### config.mk
export PLATFORM = ihp-sg13g2
export DESIGN_NAME = mmio_pwm_led
export DESIGN_NICKNAME = d
export VERILOG_FILES = /design/src/rtl/mmio_pwm_led.sv
export SDC_FILE = /design/constraint.sdc
export NUM_CORES = 1
export LEC_CHECK = 0
export ABC_CLOCK_PERIOD_IN_PS = 2000
export BUFFER_PORTS_ARGS = -buffer_cell sg13g2_buf_2
export CAP_MARGIN = 20
export CORE_ASPECT_RATIO = 1.75
export CORE_UTILIZATION = 58
export CTS_CLUSTER_SIZE = 6
export DETAILED_ROUTE_END_ITERATION = 6
export MAX_ROUTING_LAYER = Metal4
export PLACE_DENSITY = 0.82
export SYNTH_ARGS = -nofsm -noshare
export SYNTH_HDL_FRONTEND = slang
export SYNTH_SLANG_ARGS = --single-unit
### constraint.sdc
create_clock -name clk -period 2 [get_ports clk]
set_input_delay 0 -clock clk [delete_from_list [all_inputs] [get_ports clk]]
set_output_delay 0 -clock clk [all_outputs]
set_load 0.005 [all_outputs]
### src/rtl/mmio_pwm_led.sv
// Memory-mapped 4-channel PWM (led/red/green/blue) with double-buffered duties applied at period wrap.
// Latency: rdata one cycle after the address, PWM outputs registered one cycle after cnt; no backpressure.
module mmio_pwm_led #(
  parameter logic [31:0] BASE_ADDR  = 32'h0000_2000,
  parameter int          PWM_BITS   = 8,
  parameter int          PRESCALE_W = 16
) (
  input  logic        clk,
  input  logic        reset,
  input  logic [31:0] addr,
  input  logic [31:0] wdata,
  input  logic        we,
  output logic        sel,
  output logic [31:0] rdata,
  output logic        led,
  output logic        red,
  output logic        green,
  output logic        blue
);

  localparam int                  NCH       = 4;
  localparam logic [31:0]         LAST_ADDR = BASE_ADDR + 32'h1C;
  localparam logic [PWM_BITS-1:0] CNT_MAX   = {PWM_BITS{1'b1}};

  localparam logic [2:0] OFF_CTRL     = 3'd0;
  localparam logic [2:0] OFF_PRESCALE = 3'd1;
  localparam logic [2:0] OFF_DUTY_LED = 3'd2;
  localparam logic [2:0] OFF_DUTY_R   = 3'd3;
  localparam logic [2:0] OFF_DUTY_G   = 3'd4;
  localparam logic [2:0] OFF_DUTY_B   = 3'd5;
  localparam logic [2:0] OFF_STATUS   = 3'd6;

  logic [31:0]           offset;
  logic [2:0]            word;
  logic [2:0]            duty_off;
  logic [1:0]            duty_idx;
  logic                  wr_en;
  logic                  duty_wr;
  logic                  prescale_wr;
  logic                  tick;
  logic                  wrap;
  logic [31:0]           cnt_ext;
  logic [7:0]            status_cnt;
  logic                  unused_bits;

  logic                  en_q,       en_d;
  logic [PRESCALE_W-1:0] prescale_q, prescale_d;
  logic [PRESCALE_W-1:0] pcnt_q,     pcnt_d;
  logic [PWM_BITS-1:0]   cnt_q,      cnt_d;
  logic [PWM_BITS:0]     shadow_q [NCH];
  logic [PWM_BITS:0]     shadow_d [NCH];
  logic [PWM_BITS:0]     active_q [NCH];
  logic [PWM_BITS:0]     active_d [NCH];
  logic                  pending_q,  pending_d;
  logic [NCH-1:0]        out_q,      out_d;
  logic [31:0]           rdata_q,    rdata_d;

  // Address decode: word index within the 32-byte window, byte lanes ignored.
  assign offset      = addr - BASE_ADDR;
  assign word        = offset[4:2];
  assign sel         = (addr >= BASE_ADDR) && (addr <= LAST_ADDR);
  assign wr_en       = we && sel;
  assign prescale_wr = wr_en && (word == OFF_PRESCALE);
  assign duty_wr     = wr_en && (word >= OFF_DUTY_LED) && (word <= OFF_DUTY_B);
  assign duty_off    = word - OFF_DUTY_LED;
  assign duty_idx    = duty_off[1:0];

  assign tick        = en_q && (pcnt_q == prescale_q);
  assign wrap        = tick && (cnt_q == CNT_MAX);

  assign cnt_ext     = 32'(cnt_q);
  assign status_cnt  = cnt_ext[7:0];
  assign unused_bits = ^{offset[31:5], offset[1:0], cnt_ext[31:8], duty_off[2]};

  always_comb begin
    en_d       = en_q;
    prescale_d = prescale_q;
    if (wr_en && (word == OFF_CTRL)) begin
      en_d = wdata[0];
    end
    if (prescale_wr) begin
      prescale_d = wdata[PRESCALE_W-1:0];
    end
  end

  always_comb begin
    pcnt_d = pcnt_q;
    cnt_d  = cnt_q;
    if (!en_q || prescale_wr || tick) begin
      pcnt_d = '0;
    end else begin
      pcnt_d = pcnt_q + PRESCALE_W'(1);
    end
    if (!en_q) begin
      cnt_d = '0;
    end else if (tick) begin
      cnt_d = cnt_q + PWM_BITS'(1);
    end
  end

  // Actives sample the pre-write shadow, so a duty write landing on the wrap edge waits a period.
  always_comb begin
    for (int i = 0; i < NCH; i++) begin
      shadow_d[i] = shadow_q[i];
      active_d[i] = active_q[i];
      if (duty_wr && (duty_idx == 2'(i))) begin
        shadow_d[i] = wdata[PWM_BITS:0];
      end
      if (!en_q || wrap) begin
        active_d[i] = shadow_q[i];
      end
    end
  end

  always_comb begin
    pending_d = pending_q;
    if (!en_q) begin
      pending_d = 1'b0;
    end else if (duty_wr) begin
      pending_d = 1'b1;
    end else if (wrap) begin
      pending_d = 1'b0;
    end
  end

  always_comb begin
    out_d = '0;
    for (int i = 0; i < NCH; i++) begin
      out_d[i] = en_q && ({1'b0, cnt_q} < active_q[i]);
    end
  end

  always_comb begin
    rdata_d = '0;
    if (sel) begin
      case (word)
        OFF_CTRL:     rdata_d[0] = en_q;
        OFF_PRESCALE: rdata_d[PRESCALE_W-1:0] = prescale_q;
        OFF_DUTY_LED, OFF_DUTY_R, OFF_DUTY_G, OFF_DUTY_B:
                      rdata_d[PWM_BITS:0] = shadow_q[duty_idx];
        OFF_STATUS: begin
          rdata_d[0]    = pending_q;
          rdata_d[15:8] = status_cnt;
        end
        default:      rdata_d = '0;
      endcase
    end
  end

  always_ff @(posedge clk) begin
    if (!reset) begin
      en_q       <= 1'b0;
      prescale_q <= '0;
      pcnt_q     <= '0;
      cnt_q      <= '0;
      pending_q  <= 1'b0;
      out_q      <= '0;
      rdata_q    <= '0;
      for (int i = 0; i < NCH; i++) begin
        shadow_q[i] <= '0;
        active_q[i] <= '0;
      end
    end else begin
      en_q       <= en_d;
      prescale_q <= prescale_d;
      pcnt_q     <= pcnt_d;
      cnt_q      <= cnt_d;
      pending_q  <= pending_d;
      out_q      <= out_d;
      rdata_q    <= rdata_d;
      for (int i = 0; i < NCH; i++) begin
        shadow_q[i] <= shadow_d[i];
        active_q[i] <= active_d[i];
      end
    end
  end

  assign rdata = rdata_q;
  assign led   = out_q[0];
  assign red   = out_q[1];
  assign green = out_q[2];
  assign blue  = out_q[3];

endmodule

-- After elaboration in Yosys (flattened, before gate mapping)
Memory sizes are Yosys's and may differ from the RTL's.
Cells that the tools add are included.
W data, S select, Z words.
- reduce and logical (&&, ||, !) cells: 27
- bitwise logic cells: 9
- add/subtract/negate cells: 4
- $lt $le $gt $ge: 8
- eq/ne operators: 11
- mux-type cells: 24
- operator list (cell ; number):
    $mux W9 ; 16
    $lt A8 B9 Y1 ; 4
    $ge A32 B14 Y1 const B ; 1
    $le A32 B14 Y1 const B ; 1
    $pmux W7 S2 ; 2
    $add A16 B1 Y16 const B ; 1
    $eq A16 B16 Y1 ; 1
    $logic_and A1 B1 Y1 ; 16
    $eq A3 B3 Y1 const B ; 3
    $add A8 B1 Y8 const B ; 1
    $eq A8 B8 Y1 const B ; 1
    $or A1 B1 Y1 ; 8
    $eq A3 B2 Y1 const B ; 2
    $sub A5 B1 Y5 const B ; 1
    $eq A2 B2 Y1 const B ; 2
    $mux W1 ; 4
    $pmux W1 S4 ; 1
    $reduce_and A2 Y1 ; 2
    $reduce_or A4 Y1 ; 1
    $eq A3 B1 Y1 const B ; 1
    $ge A3 B2 Y1 const B ; 1
    $le A3 B3 Y1 const B ; 1
    $logic_not A3 Y1 ; 1
    $logic_or A1 B1 Y1 ; 3
    8 further kinds ; 8
- logic and storage cells: 93
- memories: 2
- register bits: 78
- memory bits (writable): 72
- memory list (name ; words ; width ; rd ports ; clocked after Yosys merged registers in ; wr ports ; RTL line ; text):
    active_q ; 4 ; 9 ; 4 ; 0 ; 4 ; 52 ; logic [PWM_BITS:0] active_q [NCH];
    shadow_q ; 4 ; 9 ; 5 ; 0 ; 4 ; 50 ; logic [PWM_BITS:0] shadow_q [NCH];

-- Depth between registers and ports, before layout
- word-level depth: 8
- mapped depth: 11
- depth with buffers taken out: 6

-- Worst setup path after synthesis
No wires, ideal clock.
- path type: reg-to-reg
- from: register pcnt_q[0]
- to: memory active_q[0][0] (netlist name)
- data arrival time: 1.394 ns
- cell stages (with the launch flop): 12
- library setup time: 0.122 ns
- data required time: 1.878 ns
- slack: 0.485 ns
- cells stage by stage: dfrbpq_1 -> buf_4 -> xor2_1 -> nor4_2 -> and3_1 -> buf_8 -> nand4_1 -> buf_4 -> o21ai_1 -> buf_8 -> buf_16 -> mux2_1
- RTL lines (element ; RTL line ; text):
    start: declaration ; 48 ; logic [PRESCALE_W-1:0] pcnt_q, pcnt_d;
    start signal: assignment ; 166 ; pcnt_q <= pcnt_d;
    end: declaration ; 52 ;

==> results.md <==
- Max frequency: roughly 570 MHz
- Cts repair resizes: 0
- Hold_sp: addr[3]
- Crit. End Element: flop
- Simple-Gate Fraction of Synth Area: between 10% and 20%
- Area grow syn2layout: 25.6%
- Hold path cells: 4
- Tap cells: 0
- FF-to-FF path depth: 8
- Main combinational cell family by area after synthesis: simple AND/OR/NAND/NOR gates
- Top cells by area, synth: dfrbpq_1 (50%), mux2_1 (12%), and2_1 (9.0%)
- Worst-Margin Slew: 0.504 ns
- Tmin final: ~1.8 ns
- R2R Path Start: pcnt_q[0]
- Complex-gate fraction of the synthesized area: under 10%
- Hold Crit Class: in -> reg
- Die width: about 150 um
- Reg clk slew, reported paths: 0.02 ns
- Levels on crit path: 8
- Failing checks: max-fanout violations
- Site Rows: 52
- # diodes: 0
- Largest net degree at the start of global routing: 17
- Commonest cells after routing, fill and taps aside: dfrbpq_1 (134), tiehi (134), and2_1 (130)
- Crit path buf inv count: 2
- Initial core utilization: 58.9%
- Arrival @ worst endpoint: ~2.0 ns
- Final setup TNS: 0 ns
- Via count: between 5000 and 6000
- RSZ-0062 raised after global routing: no
- # port buffers: slightly above 70
- Final count of negative-setup-slack endpoints: 0
- Residual DRC: 0
- Clock latency on the worst-skew pair: roughly 0.37 ns
- CP max stage delay: ~0.24 ns
- Distinct cell type count after synthesis: 33
- Vias in the first global route: just under 6000
- Final critical-path share of the clock period: ~88%
- Maximum vdd drop: 0.00833 V
- CP Max Fanout: 8
- Crit path launch type: flop
- Critical path class: reg -> reg
- Cell accounting for the most synthesized area: dfrbpq_1
- Share of the synthesized area in the top cell type: 50.2%
- Register-to-register setup slack: 0.25 ns
- Multiplexer share of the synthesized area: between 15 and 20%
- WHS Endpoint: shadow_q[0][8]
- Clock Tree Root: buf_8
- GP Congestion: roughly 0.75
- Clock tree buffer depth: 3
- Crit-path cells: xor2_1 -> nor4_2 -> and3_1 -> nand4_1 -> o21ai_1 -> buf_8 -> buf_1 -> mux2_1
- Io pins: 104
- Total wire length: 26.4 mm
- Xor/xnor share of the synthesized area: under 10%
- P_leak: around 0.49 uW
- First-pass GRT wire length: 40.5 mm
- Hold_ws: ~0.037 ns
- Clock Sink Count: 134
- Final ANT Viol Nets: 0
- Grt total ovfl: 0
- Final Hold Fails: 0
- DP Wirelength: 19.8 mm
- Slew margin rel.: 79.9%
- Tot GR Track Use: 14.5%
- Max_cap viols: 0
- YS warnings: 1
- Cell area after synthesis: 13100 sq um
- Layout Skew: about 0.011 ns
- Avg WL per Cell: between 20 and 30 um
- Fin nets: between 1000 and 1500
- Share of cells above drive strength 1: 13.5%
- Count of mapped cells out of synthesis: 690
- Worst EP required: between 2 and 2.5 ns
- Die Footprint: between 30000 and 40000 sq um
- Slowest CP cell: dfrbpq_1
- Top FF cell, synth: dfrbpq_1
- Die H: around 230 um
- R2r endpoint: active_q[0][0]
- Initial DRC Count: 392
- Synth Area per Inst: roughly 19 sq um
- Post-synthesis sequential area ratio: about half
- Vias per cell: about 5.8
- #FFs+latches synth: approximately 130
- Max-fanout violation count: 1
- Core Region: approximately 22000 sq um
- Initial antenna violation count: 0
- CTS HTree Levels: 5
- CTS tree: built
- Final slew viol count: 0
- Power Density: roughly 440 nW/um^2
- Cell family with most CP delay: simple AND/OR/NAND/NOR gates
- DR pass1 iterations: 4
- TritonCTS Buffers: 49
- Status: finished with violations
## cells in the mapped netlist (all sizes together), types with 12 or more instances
| cell | count |
|---|---|
| a221oi | 14 |
| a22oi | 17 |
| and2 | 130 |
| buf | 63 |
| dfrbpq | 134 |
| inv | 24 |
| mux2 | 89 |
| nand2 | 12 |
| nand2b | 15 |
| nand3 | 16 |
| nor2 | 51 |
| nor2b | 16 |
| nor3 | 12 |
| xnor2 | 21 |
| xor2 | 18 |
## flip-flops by register name (all words and copies together) (netlist names)
signal      count
active_q       36
pcnt_q         16
prescale_q     16
rdata          16
out_q           4
pending_q       1
en_q            1
shadow_q       36
cnt_q           8
## layer usage
layer / wire, um / up-vias / global-route usage [%]
Metal4: 1860 / 0 / 0.999
Metal5: 0 / - / -
Metal2: 14600 / 2618 / 28.6
Metal1: - / 2872 / -
Metal3: 9870 / 220 / 13.9
## repair_timing
action | CTS | global route
hold endpoints to repair | 54 | 0
setup buffers | 0 | 0
hold buffers | 26 | 0
## report_power, final
group          total, uW  internal [uW]  switching [uW]
Combinational        179           75.9             103
Clock               3350           2370             976
Sequential          3630           3630     0.000000497
Total               7160           6080            1080
## worst max-delay path by stage
stage	startpoint	to	slack (ns)
after floorplan	pcnt_q[0]	active_q[0][0]	0.48
after global placement	pcnt_q[0]	active_q[0][1]	0.30
after detailed placement	pcnt_q[0]	active_q[0][1]	0.27
after CTS	pcnt_q[0]	active_q[0][0]	0.25
after global routing	pcnt_q[0]	active_q[0][0]	0.1
final	pcnt_q[0]	active_q[0][0]	0.25
## tightest hold or removal path: cells and delay by family
| family | cells | cell delay, ns |
|---|---|---|
| AND/OR/NAND/NOR | 2 | 0.14 |
| multiplexers | 1 | 0.13 |
| buffers and inverters | 1 | 0.10 |
## per-stage QoR
stage / cell area [sq um] / setup slack [ns] / total power [uW] / util, % / cells
after CTS: 16400 / 0.249 / 7170 / 74.0 / 979
after global routing: 16400 / 0.0961 / 7320 / 74.0 / 979
final: 16400 / 0.248 / 7160 / 74.0 / 979
after floorplan: 14100 / 0.485 / 3750 / - / 838
after global placement: 14500 / 0.299 / 3800 / 65.2 / 898
after detailed placement: 14500 / 0.268 / 3800 / 65.2 / 898
## final cells by class
type | instances | area (sq um)
repair buffers | 149 | 1460
clock buffers | 49 | 1500
multi-input cells | 467 | 5630
inverters | 24 | 131
flip-flops and latches | 134 | 6560
fillers | 898 | 5760
tie cells | 150 | 1090
clock inverters | 6 | 32.7
## cell families (layout without fill, tap and decap cells)
family                    count (synthesis)  in the layout
buffers and inverters                    87            228
muxes                                    98             98
other                                     2            150
AOI/OAI and AO/OA                        51             51
and+or+nand+nor                         279            279
DFF                                     134            134
xor gates and xnor gates                 39             39
Power figures use the tool's default switching activity.
